`src/rtl/bla_subtractor_pipe_if.sv`:
```
// rtl/bla_subtractor_pipe_if.sv - operand/result handshake bundle for the pipelined subtractor
interface bla_subtractor_pipe_if #(
    parameter int W = 5
);
    logic         in_valid;
    logic         in_ready;
    logic [W-1:0] a;
    logic [W-1:0] b;
    logic         bin;
    logic         out_valid;
    logic         out_ready;
    logic [W-1:0] d;
    logic         bout;
    logic         ovf;
    logic         zero;

    modport master (
        output in_valid, a, b, bin, out_ready,
        input  in_ready, out_valid, d, bout, ovf, zero
    );

    modport slave (
        input  in_valid, a, b, bin, out_ready,
        output in_ready, out_valid, d, bout, ovf, zero
    );
endinterface

```
`src/rtl/bla_subtractor_pipe.sv`:
```
// rtl/bla_subtractor_pipe.sv - two-stage borrow-lookahead subtractor {bout,d} = a - b - bin
// Stage 1 registers per-bit generate/propagate terms; stage 2 resolves borrows and flags.
module bla_subtractor_pipe #(
    parameter int W = 5
) (
    input  logic                     clk,
    input  logic                     rst,
    bla_subtractor_pipe_if.slave     bus
);
    logic         s1_valid;
    logic         s2_valid;
    logic [W-1:0] g_q;
    logic [W-1:0] p_q;
    logic [W-1:0] x_q;
    logic         bin_q;
    logic         a_msb_q;
    logic         b_msb_q;

    logic [W-1:0] d_q;
    logic         bout_q;
    logic         ovf_q;
    logic         zero_q;

    logic         adv2;
    logic [W:0]   c;
    logic [W-1:0] d_n;
    logic         ovf_n;

    assign adv2         = s1_valid & (~s2_valid | bus.out_ready);
    assign bus.in_ready = ~s1_valid | adv2;

    // Each borrow is an independent OR of products over g/p, so no borrow depends on another.
    always_comb begin : lookahead
        logic term;
        c    = '0;
        term = 1'b0;
        c[0] = bin_q;
        for (int i = 0; i < W; i++) begin
            term = bin_q;
            for (int k = 0; k <= i; k++) term = term & p_q[k];
            c[i+1] = term;
            for (int j = 0; j <= i; j++) begin
                term = g_q[j];
                for (int k = j + 1; k <= i; k++) term = term & p_q[k];
                c[i+1] = c[i+1] | term;
            end
        end
    end

    assign d_n   = x_q ^ c[W-1:0];
    assign ovf_n = (a_msb_q ^ b_msb_q) & (d_n[W-1] ^ a_msb_q);

    always_ff @(posedge clk or posedge rst) begin
        if (rst) begin
            s1_valid <= 1'b0;
            g_q      <= '0;
            p_q      <= '0;
            x_q      <= '0;
            bin_q    <= 1'b0;
            a_msb_q  <= 1'b0;
            b_msb_q  <= 1'b0;
        end else if (bus.in_ready) begin
            s1_valid <= bus.in_valid;
            if (bus.in_valid) begin
                g_q     <= ~bus.a & bus.b;
                p_q     <= ~(bus.a ^ bus.b);
                x_q     <= bus.a ^ bus.b;
                bin_q   <= bus.bin;
                a_msb_q <= bus.a[W-1];
                b_msb_q <= bus.b[W-1];
            end
        end
    end

    always_ff @(posedge clk or posedge rst) begin
        if (rst) begin
            s2_valid <= 1'b0;
            d_q      <= '0;
            bout_q   <= 1'b0;
            ovf_q    <= 1'b0;
            zero_q   <= 1'b0;
        end else if (adv2) begin
            s2_valid <= 1'b1;
            d_q      <= d_n;
            bout_q   <= c[W];
            ovf_q    <= ovf_n;
            zero_q   <= ~|d_n;
        end else if (bus.out_ready) begin
            s2_valid <= 1'b0;
        end
    end

    assign bus.out_valid = s2_valid;
    assign bus.d         = d_q;
    assign bus.bout      = bout_q;
    assign bus.ovf       = ovf_q;
    assign bus.zero      = zero_q;
endmodule

```
`src/flat_wrapper.sv`:
```
// flat-port wrapper written by rule: the top's interface ports become plain ports
module bla_subtractor_pipe_flat 
#(
    parameter int W = 5
)
  (clk, rst, bus_in_valid, bus_a, bus_b, bus_bin, bus_out_ready, bus_in_ready, bus_out_valid, bus_d, bus_bout, bus_ovf, bus_zero);
  bla_subtractor_pipe_if #(.W(W)) bus_i ();
  input  logic clk;
  input  logic rst;
  input wire logic [$bits(bus_i.in_valid)-1:0] bus_in_valid;
  input wire logic [$bits(bus_i.a)-1:0] bus_a;
  input wire logic [$bits(bus_i.b)-1:0] bus_b;
  input wire logic [$bits(bus_i.bin)-1:0] bus_bin;
  input wire logic [$bits(bus_i.out_ready)-1:0] bus_out_ready;
  output wire logic [$bits(bus_i.in_ready)-1:0] bus_in_ready;
  output wire logic [$bits(bus_i.out_valid)-1:0] bus_out_valid;
  output wire logic [$bits(bus_i.d)-1:0] bus_d;
  output wire logic [$bits(bus_i.bout)-1:0] bus_bout;
  output wire logic [$bits(bus_i.ovf)-1:0] bus_ovf;
  output wire logic [$bits(bus_i.zero)-1:0] bus_zero;
  assign bus_i.in_valid = bus_in_valid;
  assign bus_i.a = bus_a;
  assign bus_i.b = bus_b;
  assign bus_i.bin = bus_bin;
  assign bus_i.out_ready = bus_out_ready;
  assign bus_in_ready = bus_i.in_ready;
  assign bus_out_valid = bus_i.out_valid;
  assign bus_d = bus_i.d;
  assign bus_bout = bus_i.bout;
  assign bus_ovf = bus_i.ovf;
  assign bus_zero = bus_i.zero;
  bla_subtractor_pipe #(.W(W)) u_core (.clk(clk), .rst(rst), .bus(bus_i));
endmodule
```
`config.mk`:
```
export PLATFORM = ihp-sg13g2
export DESIGN_NAME = bla_subtractor_pipe_flat
export DESIGN_NICKNAME = d
export VERILOG_FILES = /design/src/rtl/bla_subtractor_pipe_if.sv /design/src/rtl/bla_subtractor_pipe.sv /design/src/flat_wrapper.sv
export SDC_FILE = /design/constraint.sdc
export NUM_CORES = 1
export LEC_CHECK = 0
export BUFFER_PORTS_ARGS = -buffer_cell sg13g2_buf_4
export CAP_MARGIN = 20
export CORE_UTILIZATION = 55
export CTS_CLUSTER_DIAMETER = 100
export DETAILED_ROUTE_END_ITERATION = 7
export GPL_TIMING_DRIVEN = 0
export PLACE_DENSITY = 0.8
export REMOVE_ABC_BUFFERS = 1
export SLEW_MARGIN = 20
export SYNTH_ARGS = -nofsm -noshare
export SYNTH_HDL_FRONTEND = slang
export SYNTH_SLANG_ARGS = --single-unit
```
`constraint.sdc`:
```
create_clock -name clk -period 1.4 [get_ports clk]
set_clock_uncertainty 0.15 [all_clocks]
set_input_delay 0.28 -clock clk [delete_from_list [all_inputs] [get_ports clk]]
set_output_delay 0.28 -clock clk [all_outputs]
set_load 0.02 [all_outputs]
```
Yosys cells after proc, flatten, opt, wreduce, memory -nomap -nowiden
Index checks and enable logic that the tools add are counted.

operators by class
  bitwise logic cells = 43
  shift operators = 0
  equal/unequal tests = 0
  reductions and logical operators = 4
  $lt $le $gt $ge = 0
  divide/modulo/power cells = 0
  multiply operators = 0
  mux-type cells = 2
  add/subtract/negate cells = 0

operators with widths
  kind               number
  $and 1x1->1        17
  $or 1x1->1         17
  $not 5->5          2
  $xor 5x5->5        2
  $and 5x5->5        1
  $reduce_or 5->1    1
  $mux 1             2
  $not 1->1          2
  $reduce_and 2->1   1
  $reduce_bool 2->1  1
  $xor 1x1->1        2
  $logic_not 1->1    1

word-level totals
  output and inout port bits = 10
  flip-flop bits (word level) = 28
  bits in latches = 0
  input bits = 15
  word-level logic and storage cells = 61
  memories = 0
  memory bits (read-only) = 0
  RAM bits = 0

Logic depth before layout (Yosys ltp)
Gate-level depths: netlist of run 1.

  word-level depth = 11
  depth in mapped cells = 6
  depth with buffers taken out = 5

Least setup slack after synthesis of run 1
No wires, ideal clock.

  path kind = input port to flip-flop
  start point = input bus_out_ready
  end point = register u_core.g_q[1]
  library setup time = 0.127 ns
  data arrival time = 0.881 ns
  data required time = 1.123 ns
  path buffers = 2
  path slack = 0.242 ns
  stages = 6
  cell sequence = nand3b_1 -> nand2_1 -> buf_8 -> buf_8 -> nand2_1 -> o21ai_1

on the way
  longest elaborated chain between the ends = 4

ends and longest elaborated chain
  element                     line                       source
  start: declaration          flat_wrapper.sv:14         input wire logic [$bits(bus_i.out_ready)-1:0] bus_out_ready;
  $or 1x1->1                  bla_subtractor_pipe.sv:29  assign adv2 = s1_valid & (~s2_valid | bus.out_ready);
  $and 1x1->1                 bla_subtractor_pipe.sv:29
  $or 1x1->1                  bla_subtractor_pipe.sv:30  assign bus.in_ready = ~s1_valid | adv2;
  $reduce_and 2->1 (no line)  n/a
  end signal: assignment      bla_subtractor_pipe.sv:65  g_q <= ~bus.a & bus.b;
  end: declaration            bla_subtractor_pipe.sv:12  logic [W-1:0] g_q;

Every way passes these cells.
A chain may end at the register's enable or synchronous reset.

Final worst setup path of run 1
  start point = register u_core.s1_valid
  end point = register u_core.p_q[4]

on the way
  longest elaborated chain between the ends = 3
  elaborated cells on any way between the ends = 4
  classes of those cells = bitwise (3); reduce/logical (1)

ends and longest elaborated chain
  element                                   line                                                  source
  start: declaration                        bla_subtractor_pipe.sv:10                             logic s1_valid;
  start signal: assignment                  bla_subtractor_pipe.sv:63                             s1_valid <= bus.in_valid;
  $and 1x1->1 or $not 1->1 (tied branches)  bla_subtractor_pipe.sv:29, bla_subtractor_pipe.sv:30
  $or 1x1->1 (*)                            bla_subtractor_pipe.sv:30
  $reduce_and 2->1 (no line) (*)            n/a
  end signal: assignment                    bla_subtractor_pipe.sv:66                             p_q <= ~(bus.a ^ bus.b);
  end: declaration                          bla_subtractor_pipe.sv:13                             logic [W-1:0] p_q;

Every way passes the cells marked *; elsewhere a longest branch is shown, timed or not.

==> tab_implementation.tex, run 1 <==
\begin{tabular}{lr}
\hline
Metric & Value \\
\hline
\multicolumn{2}{l}{\textbf{Run status}} \\
Status & complete, no violations \\
\multicolumn{2}{l}{\textbf{Floorplan}} \\
Number of standard-cell rows in the floorplan & 17 \\
DIE WIDTH & 102 µm \\
Well-Tap Cells & 0 \\
Number of placed I/O pins & 25 \\
Chip Height & 102 µm \\
Initial core utilization & 0.574 \\
Core area & 4260 µm² \\
DIE AREA & 10300 µm² \\
\multicolumn{2}{l}{\textbf{STA}} \\
Final WS setup & 200 ps \\
Setup violations, final & 0 \\
Worst relative slew slack & 0.893 \\
Hold Worst Slack & 74.3 ps \\
Final worst-path cycle share & 0.857 \\
Fin. max-slew vios & 0 \\
Pins over their fanout limit & 0 \\
Crit path time final & 1200 ps \\
Endpoints failing hold & 0 \\
Unrepaired setup endpoints after global routing & no \\
Timing-limited maximum frequency & 833 MHz \\
Worst-margin pin slew & 269 ps \\
\multicolumn{2}{l}{\textbf{Placement}} \\
Placer's final routability congestion estimate & 0.474 \\
Detailed-placement wirelength estimate & 2.93 mm \\
Worst slack at placement & 75.5 ps \\
Post-DP Area & 2790 µm² \\
Count of port buffers added during placement & 24 \\
\multicolumn{2}{l}{\textbf{Global routing}} \\
Global-route track usage on Metal4 & 0 \\
Global-route congestion overflow total & 0 \\
Most heavily used metal layer in global routing & Metal2 \\
Metal2 routing resource usage after global routing & 0.143 \\
GR Util All Layers & 0.0540 \\
Antenna violations before repair & 0 \\
Metal3 Resource Use GR & 0.0816 \\
First-pass GRT wire length & 6.22 mm \\
Pin count of the biggest net entering global routing & 9 \\
Number of global-route vias before repair & 1033 \\
\multicolumn{2}{l}{\textbf{Yosys}} \\
Proportion of synthesized chip area in sequential cells & 0.561 \\
YS warnings & 1 \\
Synth unique cells & 26 \\
Cell area after technology mapping & 2440 µm² \\
Number of storage elements in the synthesis netlist & 28 \\
Mapped Cells & 128 \\
Mean cell area of the mapped netlist & 19.1 µm² \\
\multicolumn{2}{l}{\textbf{Clocking}} \\
Clock transition at the registers of the reported paths & 80 ps \\
Number of gates resized after CTS & 0 \\
Post CTS Setup Buffer Count & 0 \\
Deepest clock path buffer count & 2 \\
Count of hold buffers inserted by post-cts repair & 0 \\
CTS tree & built \\
Buffer cell driving the clock tree root & sg13g2\_buf\_2 \\
Total CTS buffers & 5 \\
H-tree levels & 2 \\
Clock Latency Late Sink & 210 ps \\
Clock net sink count & 28 \\
\multicolumn{2}{l}{\textbf{Route}} \\
Final routed wire length divided by cell count & 22.1 µm \\
First-pass DRT Iterations & 4 \\
1st-iter DRT viols & 33 \\
Detail-routed via count per cell & 6.02 \\
Total via count in the routed design & 994 \\
Routed Antenna Nets & 0 \\
Sum of routed wire length over all layers & 3.65 mm \\
Detailed-route DRC error count & 0 \\
\multicolumn{2}{l}{\textbf{Critical path}} \\
Slowest cell delay on critical path & 230 ps \\
Critical path buffers and inverters & 2 \\
Cells along the critical path & nand3b\_1 > nand2\_1 > buf\_1 > buf\_1 > nor2\_1 > a21o\_1 \\
Maximum fanout along the worst path & 8 \\
Signal arrival time at the worst endpoint & 1150 ps \\
Cell type of the slowest stage on the worst timing path & sg13g2\_dfrbpq\_1 \\
CP delay by family, top & buffers and inverters \\
Req. time, crit path & 1350 ps \\
Cell occurring most often along the worst timing path & sg13g2\_buf\_1 \\
Worst Setup Start Kind & register \\
Critical path start-end classification & reg2reg \\
Type of destination of the critical path & register \\
\multicolumn{2}{l}{\textbf{Power and ir drop}} \\
Peak supply drop & 8760 µV \\
Static Leakage & 107 nW \\
Cell Pwr Density & 675 nW/µm² \\
\multicolumn{2}{l}{\textbf{Finish}} \\
Share of cells above drive strength 1 & 0.212 \\
Antenna diodes & 0 \\
Final layout net count & 182 \\
Synth-to-layout area growth & 16.2\% \\
\# fillers & 208 \\
Post-route cell area & 2840 µm² \\
\multicolumn{2}{l}{\textbf{Worst hold path}} \\
Min-delay worst type & in2reg \\
\multicolumn{2}{l}{\textbf{Flow run}} \\
MaxCap Viol Count & 0 \\
\hline
\end{tabular}
==> area by class of cell <==
| cell class | instances | area [µm²] | share of cell area |
|---|---|---|---|
| clock buffer | 5 | 45.4 | 0.0160 |
| inverter | 11 | 59.9 | 0.0211 |
| multi-input combinational | 85 | 927 | 0.327 |
| sequential | 28 | 1370 | 0.483 |
| timing repair buffer | 36 | 435 | 0.153 |
==> placed cells by master, fill, tap and decap left out <==
cell | Yosys | final
sg13g2_a22oi_1 | 1 | 1
sg13g2_nor2b_1 | 1 | 1
sg13g2_buf_2 | 0 | 5
sg13g2_dfrbpq_1 | 28 | 28
sg13g2_nand2_2 | 2 | 2
sg13g2_nor2_1 | 7 | 7
sg13g2_nand3b_1 | 2 | 2
sg13g2_nand2b_1 | 8 | 8
sg13g2_xor2_1 | 6 | 6
sg13g2_xnor2_1 | 2 | 2
sg13g2_or2_1 | 1 | 1
sg13g2_nor3_1 | 2 | 2
sg13g2_mux2_2 | 1 | 1
sg13g2_nand4_1 | 1 | 1
sg13g2_mux2_1 | 6 | 6
sg13g2_a21o_1 | 8 | 8
sg13g2_nand3_1 | 3 | 3
sg13g2_nand2_1 | 11 | 11
sg13g2_inv_1 | 11 | 11
sg13g2_buf_1 | 0 | 12
sg13g2_a21oi_2 | 2 | 2
sg13g2_a21oi_1 | 5 | 5
sg13g2_o21ai_1 | 11 | 11
sg13g2_buf_4 | 1 | 24
sg13g2_and3_1 | 2 | 2
sg13g2_a221oi_1 | 2 | 2
sg13g2_nor3_2 | 1 | 1
==> routing by layer <==
metal	share of wire	routed length, µm
Metal2	0.55	1990
Metal3	0.43	1580
Metal4	0.022	82
Metal5	0	0
==> worst reg2reg max path, stage delays in order, from the launching register on <==
cell and delay (ps):
sg13g2_dfrbpq_1 230, sg13g2_nand3b_1 140, sg13g2_nand2_1 70, sg13g2_buf_1 120, sg13g2_buf_1 180, sg13g2_nor2_1 80
sg13g2_a21o_1 120
==> registers in the layout, summed over array words and instances, names as in the netlist <==
register / flops
u_core.bus.zero: 1
u_core.s1_valid: 1
u_core.bus.out_valid: 1
u_core.b_msb_q: 1
u_core.bin_q: 1
u_core.bus.ovf: 1
u_core.x_q: 5
u_core.g_q: 5
u_core.bus.d: 5
u_core.a_msb_q: 1
u_core.bus.bout: 1
u_core.p_q: 5
==> where the power goes <==
group / switching (mW) / internal (mW) / total, mW
Clock: 0.151 / 0.0720 / 0.223
Combinational: 0.183 / 0.198 / 0.381
Sequential: 0.0648 / 1.25 / 1.31
Total: 0.398 / 1.52 / 1.92
==> cell usage after synthesis <==
| cell type | instances | area share |
|---|---|---|
| sg13g2_a22oi_1 | 1 | 0.0044 |
| sg13g2_nor2b_1 | 1 | 0.0037 |
| sg13g2_a21oi_2 | 2 | 0.012 |
| sg13g2_nor3_1 | 2 | 0.0074 |
| sg13g2_mux2_2 | 1 | 0.0082 |
| sg13g2_inv_1 | 11 | 0.024 |
| sg13g2_xor2_1 | 6 | 0.036 |
| sg13g2_nor2_1 | 7 | 0.021 |
| sg13g2_nand4_1 | 1 | 0.0045 |
| sg13g2_o21ai_1 | 11 | 0.041 |
| sg13g2_buf_8 | 3 | 0.029 |
| sg13g2_dfrbpq_1 | 28 | 0.56 |
| sg13g2_nand2b_1 | 8 | 0.030 |
| sg13g2_mux2_1 | 6 | 0.045 |
| sg13g2_nand2_1 | 11 | 0.033 |
| sg13g2_nor3_2 | 1 | 0.0067 |
| sg13g2_a21oi_1 | 5 | 0.019 |
| sg13g2_nand3_1 | 3 | 0.011 |
| sg13g2_a221oi_1 | 2 | 0.012 |
| sg13g2_and3_1 | 2 | 0.010 |
| sg13g2_a21o_1 | 8 | 0.042 |
| sg13g2_nand3b_1 | 2 | 0.010 |
| sg13g2_buf_4 | 1 | 0.0059 |
| sg13g2_nand2_2 | 2 | 0.0089 |
| sg13g2_xnor2_1 | 2 | 0.012 |
| sg13g2_or2_1 | 1 | 0.0037 |
==> cell families (layout without fill, tap and decap cells) <==
logic type | after synthesis | count (layout) | synth area share
simple gates | 41 | 41 | 0.150
mux | 7 | 7 | 0.0527
xor+xnor | 8 | 8 | 0.0475
flops | 28 | 28 | 0.561
compound gates | 29 | 29 | 0.129
buf+inv | 15 | 52 | 0.0594
==> stage by stage <==
| step | power, mW | TNS (ps) | std cells | utilization |
|---|---|---|---|---|
| floorplan | 1.54 | -117 | 124 | - |
| global placement | 1.69 | -1830 | 148 | 0.636 |
| detailed placement | 1.72 | 0 | 160 | 0.656 |
| CTS | 1.93 | 0 | 165 | 0.667 |
| global route | 2.00 | 0 | 165 | 0.667 |
| finish | 1.92 | 0 | 165 | 0.667 |
==> path summary, 6_finish.rpt <==
path / from / endpoint / slack, ps / cells after the start
setup / recovery: u_core.s1_valid / u_core.p_q[4] / 200 / 6
hold / removal: bus_in_valid / u_core.s1_valid / 70 / 2
setup reg to reg: u_core.s1_valid / u_core.p_q[4] / 200 / 6
hold reg to reg: u_core.bus.d[2] / u_core.bus.d[2] / 160 / 2
max in group asynchronous: rst / u_core.p_q[1] / 590 / 4
min in group asynchronous: rst / u_core.bus.bout / 420 / 4
No activity file was read; power rests on OpenSTA's default activity.
==> run 2, diff against run 1 <==
==> constraint.sdc (replaced) <==
create_clock -name clk -period 1.4 [get_ports clk]
set_clock_uncertainty 0.15 [all_clocks]
set_input_delay 0.14 -clock clk [delete_from_list [all_inputs] [get_ports clk]]
set_output_delay 0.14 -clock clk [all_outputs]
set_load 0.02 [all_outputs]
==> tab_implementation.tex, run 2 (synthesized netlist as in run 1, its figures left out) <==
\begin{tabular}{lr}
\hline
Metric & Value \\
\hline
\multicolumn{2}{l}{\textbf{Finish}} \\
Sequential standard cell area & 1370 µm² (unchanged) \\
Most common cell after layout, fill and taps aside & sg13g2\_dfrbpq\_1 \\
\# fillers & 198 (-4.8\%) \\
Post-route cell area & 3040 µm² (+6.9\%) \\
Share of the core filled with cells in the final layout & 0.713 (+0.0460) \\
Area of combinational cells with multiple inputs & 927 µm² (unchanged) \\
Synth-to-layout area growth & 24.2\% \\
Non-filler cells, final & 177 (+7.3\%) \\
Share of cells above drive strength 1 & 0.198 (-0.0144) \\
Antenna diodes & 0 (unchanged) \\
Leading cell types in the layout, fill and taps excluded & sg13g2\_dfrbpq\_1 (28), sg13g2\_buf\_4 (24), sg13g2\_buf\_1 (12), sg13g2\_dlygate4sd3\_1 (12) \\
Final layout net count & 194 (+6.6\%) \\
\multicolumn{2}{l}{\textbf{STA}} \\
Endpoints failing hold & 0 (unchanged) \\
Worst-margin pin slew & 267 ps (-1.93 ps) \\
Fin. max-slew vios & 0 (unchanged) \\
Total negative slack for setup checks & 0 ps (unchanged) \\
Unrepaired setup endpoints after global routing & no \\
Pins over their fanout limit & 0 (unchanged) \\
Final worst-path cycle share & 0.858 (+0.00103) \\
Hold Worst Slack & 18.7 ps (-55.6 ps) \\
Setup violations, final & 0 (unchanged) \\
Worst relative slew slack & 0.894 (about the same) \\
Timing-limited maximum frequency & 832 MHz (-0.12\%) \\
Crit path time final & 1200 ps (+1.44 ps) \\
Final WS setup & 198 ps (-1.44 ps) \\
\multicolumn{2}{l}{\textbf{Critical path}} \\
Signal arrival time at the worst endpoint & 1150 ps (about the same) \\
Critical path start-end classification & reg2reg \\
Cells along the critical path & nand3b\_1 > nand2\_1 > buf\_1 > buf\_1 > nor2\_1 > a21o\_1 \\
Critical path buffers and inverters & 2 (unchanged) \\
Slowest cell delay on critical path & 230 ps (about the same) \\
CP delay by family, top & buffers and inverters \\
Type of destination of the critical path & register \\
Cell type of the slowest stage on the worst timing path & sg13g2\_dfrbpq\_1 \\
Req. time, crit path & 1350 ps (about the same) \\
Cell occurring most often along the worst timing path & sg13g2\_buf\_1 \\
Maximum fanout along the worst path & 8 (unchanged) \\
Worst Setup Start Kind & register \\
\multicolumn{2}{l}{\textbf{Floorplan}} \\
DIE AREA & 10300 µm² (unchanged) \\
Number of placed I/O pins & 25 (unchanged) \\
Well-Tap Cells & 0 (unchanged) \\
Initial core utilization & 0.574 (unchanged) \\
Number of standard-cell rows in the floorplan & 17 (unchanged) \\
Chip Height & 102 µm (unchanged) \\
Core area & 4260 µm² (unchanged) \\
DIE WIDTH & 102 µm (unchanged) \\
\multicolumn{2}{l}{\textbf{Placement}} \\
Placer's final routability congestion estimate & 0.474 (unchanged) \\
Worst slack at placement & 206 ps (+130 ps) \\
Count of port buffers added during placement & 24 (unchanged) \\
Detailed-placement wirelength estimate & 2.93 mm (unchanged) \\
Placed Instances & 160 (unchanged) \\
Post-DP Area & 2790 µm² (unchanged) \\
\multicolumn{2}{l}{\textbf{Global routing}} \\
Global-route congestion overflow total & 0 (unchanged) \\
Metal3 Resource Use GR & 0.0853 (+0.00379) \\
Most heavily used metal layer in global routing & Metal2 \\
Number of global-route vias before repair & 1095 (+6.0\%) \\
GR Util All Layers & 0.0573 (+0.00329) \\
Antenna violations before repair & 0 (unchanged) \\
Metal2 routing resource usage after global routing & 0.153 (+0.0103) \\
Global-route track usage on Metal4 & 0 (unchanged) \\
Pin count of the biggest net entering global routing & 9 (unchanged) \\
First-pass GRT wire length & 6.62 mm (+6.5\%) \\
\multicolumn{2}{l}{\textbf{Route}} \\
Sum of routed wire length over all layers & 3.85 mm (+5.5\%) \\
First-pass DRT Iterations & 4 (unchanged) \\
Routed Antenna Nets & 0 (unchanged) \\
1st-iter DRT viols & 43 (+30\%) \\
Final routed wire length divided by cell count & 21.8 µm (-1.7\%) \\
Detailed-route DRC error count & 0 (unchanged) \\
Detail-routed via count per cell & 5.90 (-2.1\%) \\
Total via count in the routed design & 1044 (+5.0\%) \\
\multicolumn{2}{l}{\textbf{Clocking}} \\
Buffer cell driving the clock tree root & sg13g2\_buf\_2 \\
Clock Latency Late Sink & 210 ps (about the same) \\
CTS tree & built \\
Deepest clock path buffer count & 2 (unchanged) \\
Post CTS Setup Buffer Count & 0 (unchanged) \\
Clock net sink count & 28 (unchanged) \\
Number of gates resized after CTS & 0 (unchanged) \\
Clock transition at the registers of the reported paths & 80 ps (about the same) \\
Count of hold buffers inserted by post-cts repair & 12 (+12) \\
Total CTS buffers & 5 (unchanged) \\
H-tree levels & 2 (unchanged) \\
\multicolumn{2}{l}{\textbf{Worst hold path}} \\
Min-delay worst type & in2reg \\
\multicolumn{2}{l}{\textbf{Flow run}} \\
MaxCap Viol Count & 0 (unchanged) \\
\multicolumn{2}{l}{\textbf{Power and ir drop}} \\
Static Leakage & 98.1 nW (-8.1\%) \\
Final total power & 1.94 mW (+1.2\%) \\
Peak supply drop & 8690 µV (-0.89\%) \\
Cell Pwr Density & 639 nW/µm² (-5.3\%) \\
\multicolumn{2}{l}{\textbf{Run status}} \\
Status & complete, no violations \\
\hline
\end{tabular}
run 2: worst paths after layout:
| kind | from | end | slack (ps) | depth (start not counted) |
|---|---|---|---|---|
| hold reg to reg | u_core.bus.d[2] | u_core.bus.d[2] | 160 | 2 |
| setup reg to reg | u_core.s1_valid | u_core.p_q[4] | 200 | 6 |
| max in group asynchronous | rst | u_core.p_q[4] | 720 | 4 |
| hold / removal | bus_out_ready | u_core.s1_valid | 20 | 3 |
| min in group asynchronous | rst | u_core.bus.bout | 290 | 4 |
| setup / recovery | u_core.s1_valid | u_core.p_q[4] | 200 | 6 |
run 2: layout make-up:
cell class / instances / share of cell area
Inverter: 11 / 0.0197
Multi-Input combinational cell: 85 / 0.305
Sequential cell: 28 / 0.452
Clock buffer: 5 / 0.0149
Timing Repair Buffer: 48 / 0.208
run 2: report_power, final:
| part | internal, mW | switching (mW) |
|---|---|---|
| clock | 0.0720 | 0.152 |
| combinational | 0.216 | 0.187 |
| sequential | 1.25 | 0.0649 |
run 2: worst reg2reg max path, stage delays in order (launching register included):
cell             delay, ps
sg13g2_dfrbpq_1        230
sg13g2_nand3b_1        140
sg13g2_nand2_1          70
sg13g2_buf_1           120
sg13g2_buf_1           180
sg13g2_nor2_1           80
sg13g2_a21o_1          120
run 2: layer usage:
| layer | vias up | wire, µm |
|---|---|---|
| Metal5 | - | 0 |
| Metal4 | 0 | 139 |
| Metal3 | 30 | 1630 |
| Metal2 | 464 | 2080 |
| Metal1 | 550 | - |
==> run 3, diff against run 2 <==
CELL_PAD_IN_SITES_DETAIL_PLACEMENT = 0   (was not set)
CELL_PAD_IN_SITES_GLOBAL_PLACEMENT = 2   (was not set)
CORE_UTILIZATION = 38   (was 55)
PLACE_DENSITY = not set   (was 0.8)
PLACE_DENSITY_LB_ADDON = 0.1   (was not set)
TNS_END_PERCENT = 50   (was not set)
==> tab_implementation.tex, run 3 (synthesized netlist as in run 1, its figures left out) <==
\begin{tabular}{lr}
\hline
Metric & Value \\
\hline
\multicolumn{2}{l}{\textbf{Route}} \\
Final routed wire length divided by cell count & 21.4 µm (-1.8\%) \\
First-pass DRT Iterations & 4 (unchanged) \\
Routed Antenna Nets & 0 (unchanged) \\
Detail-routed via count per cell & 5.60 (-5.0\%) \\
1st-iter DRT viols & 37 (-14\%) \\
Total via count in the routed design & 964 (-7.7\%) \\
Detailed-route DRC error count & 0 (unchanged) \\
Sum of routed wire length over all layers & 3.68 mm (-4.6\%) \\
\multicolumn{2}{l}{\textbf{Flow run}} \\
MaxCap Viol Count & 0 (unchanged) \\
\multicolumn{2}{l}{\textbf{Clocking}} \\
H-tree levels & 2 (unchanged) \\
Buffer cell driving the clock tree root & sg13g2\_buf\_4 \\
Clock transition at the registers of the reported paths & 50 ps (-30 ps) \\
Post CTS Setup Buffer Count & 0 (unchanged) \\
CTS tree & built \\
Clock Latency Late Sink & 190 ps (-20 ps) \\
Deepest clock path buffer count & 2 (unchanged) \\
Clock net sink count & 28 (unchanged) \\
Total CTS buffers & 5 (unchanged) \\
\multicolumn{2}{l}{\textbf{Placement}} \\
Placed Instances & 159 (-0.63\%) \\
Count of port buffers added during placement & 24 (unchanged) \\
Worst slack at placement & 59.8 ps (-146 ps) \\
Placer's final routability congestion estimate & 0.474 (-0.15\%) \\
Detailed-placement wirelength estimate & 2.94 mm (+0.34\%) \\
\multicolumn{2}{l}{\textbf{Floorplan}} \\
DIE WIDTH & 115 µm (+13\%) \\
Number of standard-cell rows in the floorplan & 20 (+3) \\
Initial core utilization & 0.406 (-0.168) \\
Number of placed I/O pins & 25 (unchanged) \\
DIE AREA & 13300 µm² (+28\%) \\
Core area & 6020 µm² (+42\%) \\
Well-Tap Cells & 0 (unchanged) \\
Chip Height & 115 µm (+13\%) \\
\multicolumn{2}{l}{\textbf{Critical path}} \\
Cells along the critical path & nand3b\_1 > nand2\_1 > buf\_1 > buf\_2 > nor2\_1 > a21o\_1 \\
Req. time, crit path & 1330 ps (-20 ps) \\
End of the worst register-to-register path & u\_core.p\_q[4] \\
Signal arrival time at the worst endpoint & 1210 ps (+60 ps) \\
Length in cells of the worst reg-to-reg path & 6 (unchanged) \\
Type of destination of the critical path & register \\
Worst reg-to-reg setup slack & 120 ps (-80 ps) \\
Worst Setup Start Kind & register \\
Maximum fanout along the worst path & 8 (unchanged) \\
Cell type of the slowest stage on the worst timing path & sg13g2\_dfrbpq\_1 \\
Slowest cell delay on critical path & 220 ps (about the same) \\
Critical path start-end classification & reg2reg \\
Reg-to-reg critical path startpoint & u\_core.s1\_valid \\
\multicolumn{2}{l}{\textbf{STA}} \\
Final worst-path cycle share & 0.915 (+0.0564) \\
Final WS setup & 119 ps (-78.9 ps) \\
Unrepaired setup endpoints after global routing & no \\
Worst-margin pin slew & 251 ps (-16.0 ps) \\
Endpoints failing hold & 0 (unchanged) \\
Crit path time final & 1280 ps (+78.9 ps) \\
Setup violations, final & 0 (unchanged) \\
Fin. max-slew vios & 0 (unchanged) \\
Worst relative slew slack & 0.900 (+0.00639) \\
Pins over their fanout limit & 0 (unchanged) \\
Timing-limited maximum frequency & 781 MHz (-6.2\%) \\
\multicolumn{2}{l}{\textbf{Finish}} \\
\# fillers & 351 (+77\%) \\
Final layout net count & 189 (-2.6\%) \\
Most common cell after layout, fill and taps aside & sg13g2\_buf\_4 \\
Non-filler cells, final & 172 (-2.8\%) \\
Share of cells above drive strength 1 & 0.209 (+0.0116) \\
Leading cell types in the layout, fill and taps excluded & sg13g2\_buf\_4 (29), sg13g2\_dfrbpq\_1 (28), sg13g2\_nand2\_1 (11), sg13g2\_o21ai\_1 (11), sg13g2\_inv\_1 (11) \\
Antenna diodes & 0 (unchanged) \\
Synth-to-layout area growth & 22.4\% \\
\multicolumn{2}{l}{\textbf{Global routing}} \\
Number of global-route vias before repair & 1063 (-2.9\%) \\
Pin count of the biggest net entering global routing & 9 (unchanged) \\
GR Util All Layers & 0.0423 (-0.0150) \\
Most heavily used metal layer in global routing & Metal2 \\
Global-route track usage on Metal4 & 0 (unchanged) \\
First-pass GRT wire length & 6.09 mm (-8.0\%) \\
Metal3 Resource Use GR & 0.0751 (-0.0103) \\
Antenna violations before repair & 0 (unchanged) \\
Global-route congestion overflow total & 0 (unchanged) \\
Metal2 routing resource usage after global routing & 0.0964 (-0.0568) \\
\multicolumn{2}{l}{\textbf{Power and ir drop}} \\
Switch Pwr & 0.398 mW (-1.3\%) \\
Share of total power in combinational logic & 0.195 (-0.013) \\
Int Pwr & 1.60 mW (+4.0\%) \\
Peak supply drop & 2490 µV (-71\%) \\
Register share of total power & 0.661 (-0.016) \\
Fraction of power consumed by the clock network & 0.144 (+0.029) \\
Cell Pwr Density & 667 nW/µm² (+4.4\%) \\
Fraction of power spent switching nets & 0.200 (-0.00857) \\
Static Leakage & 208 nW (+110\%) \\
\multicolumn{2}{l}{\textbf{Worst hold path}} \\
Source of the worst hold timing path & bus\_a[2] \\
Min-delay worst type & in2reg \\
Hold path depth & 3 (unchanged) \\
Hold Path End & u\_core.g\_q[2] \\
\multicolumn{2}{l}{\textbf{Run status}} \\
Status & complete, no violations \\
\hline
\end{tabular}
## run 3: changes by cell type in the layout (fill, tap and decap cells not counted), sizes merged
cell	change
dlygate4sd3	-4
buf	-1
## run 3: power by group through the flow
stage / Sequential (mW) / Clock, mW / Combinational (mW)
6_report: 1.32 / 0.287 / 0.390
3_3_place_gp: 1.33 / 0 / 0.371
4_1_cts: 1.32 / 0.300 / 0.399
2_1_floorplan: 1.36 / 0 / 0.183
5_1_grt: 1.33 / 0.325 / 0.435
3_5_place_dp: 1.34 / 0 / 0.384
## run 3: repair_timing
action                     in CTS  in global routing
hold endpoints to repair        9                  0
setup endpoints to repair       0                  6
hold buffers                    8                  0
gates resized for setup         0                  1
## run 3: how the worst max path moves through the flow
| stage | from | endpoint | slack (ps) | cells past startpoint |
|---|---|---|---|---|
| 2_1_floorplan | u_core.bus.out_valid | u_core.p_q[0] | 20 | 4 |
| 6_report | u_core.s1_valid | u_core.p_q[4] | 120 | 6 |
| 4_1_cts | u_core.s1_valid | u_core.p_q[4] | 40 | 6 |
| 5_1_grt | u_core.s1_valid | u_core.p_q[4] | 1 | 6 |
| 3_3_place_gp | bus_out_ready | u_core.p_q[4] | -40 | 5 |
| 3_5_place_dp | u_core.s1_valid | u_core.p_q[4] | 60 | 6 |
## run 3: stage by stage
stage	TNS (ps)	power (mW)	util	cell area (µm²)	hold slack, ps
3_3_place_gp	-151	1.70	0.449	2710	125
4_1_cts	0	2.02	0.496	2990	2.34
2_1_floorplan	0	1.54	-	2360	86.8
5_1_grt	0	2.09	0.497	2990	7.08
3_5_place_dp	0	1.72	0.463	2790	131
6_report	0	2.00	0.497	2990	12.7
## run 3: critical path: cells and delay by family, from the launching register on
| family | cells | cell delay (ps) |
|---|---|---|
| AOI/OAI and AO/OA | 1 | 110 |
| buffers and inverters | 2 | 340 |
| and+or+nand+nor | 3 | 360 |
| DFF | 1 | 220 |
## run 3: cell type report
type / count / area [µm²] / share of cell area
sequential: 28 / 1370 / 0.458
inverter: 11 / 59.9 / 0.0200
multi-input combinational: 85 / 927 / 0.310
clock buffer: 5 / 72.6 / 0.0243
timing repair buffer: 43 / 561 / 0.187
## run 3: per-layer routing
layer | routed length (µm) | up-vias
Metal1 | - | 541
Metal2 | 1900 | 423
Metal3 | 1770 | 0
Metal4 | 0 | 0
Metal5 | 0 | -
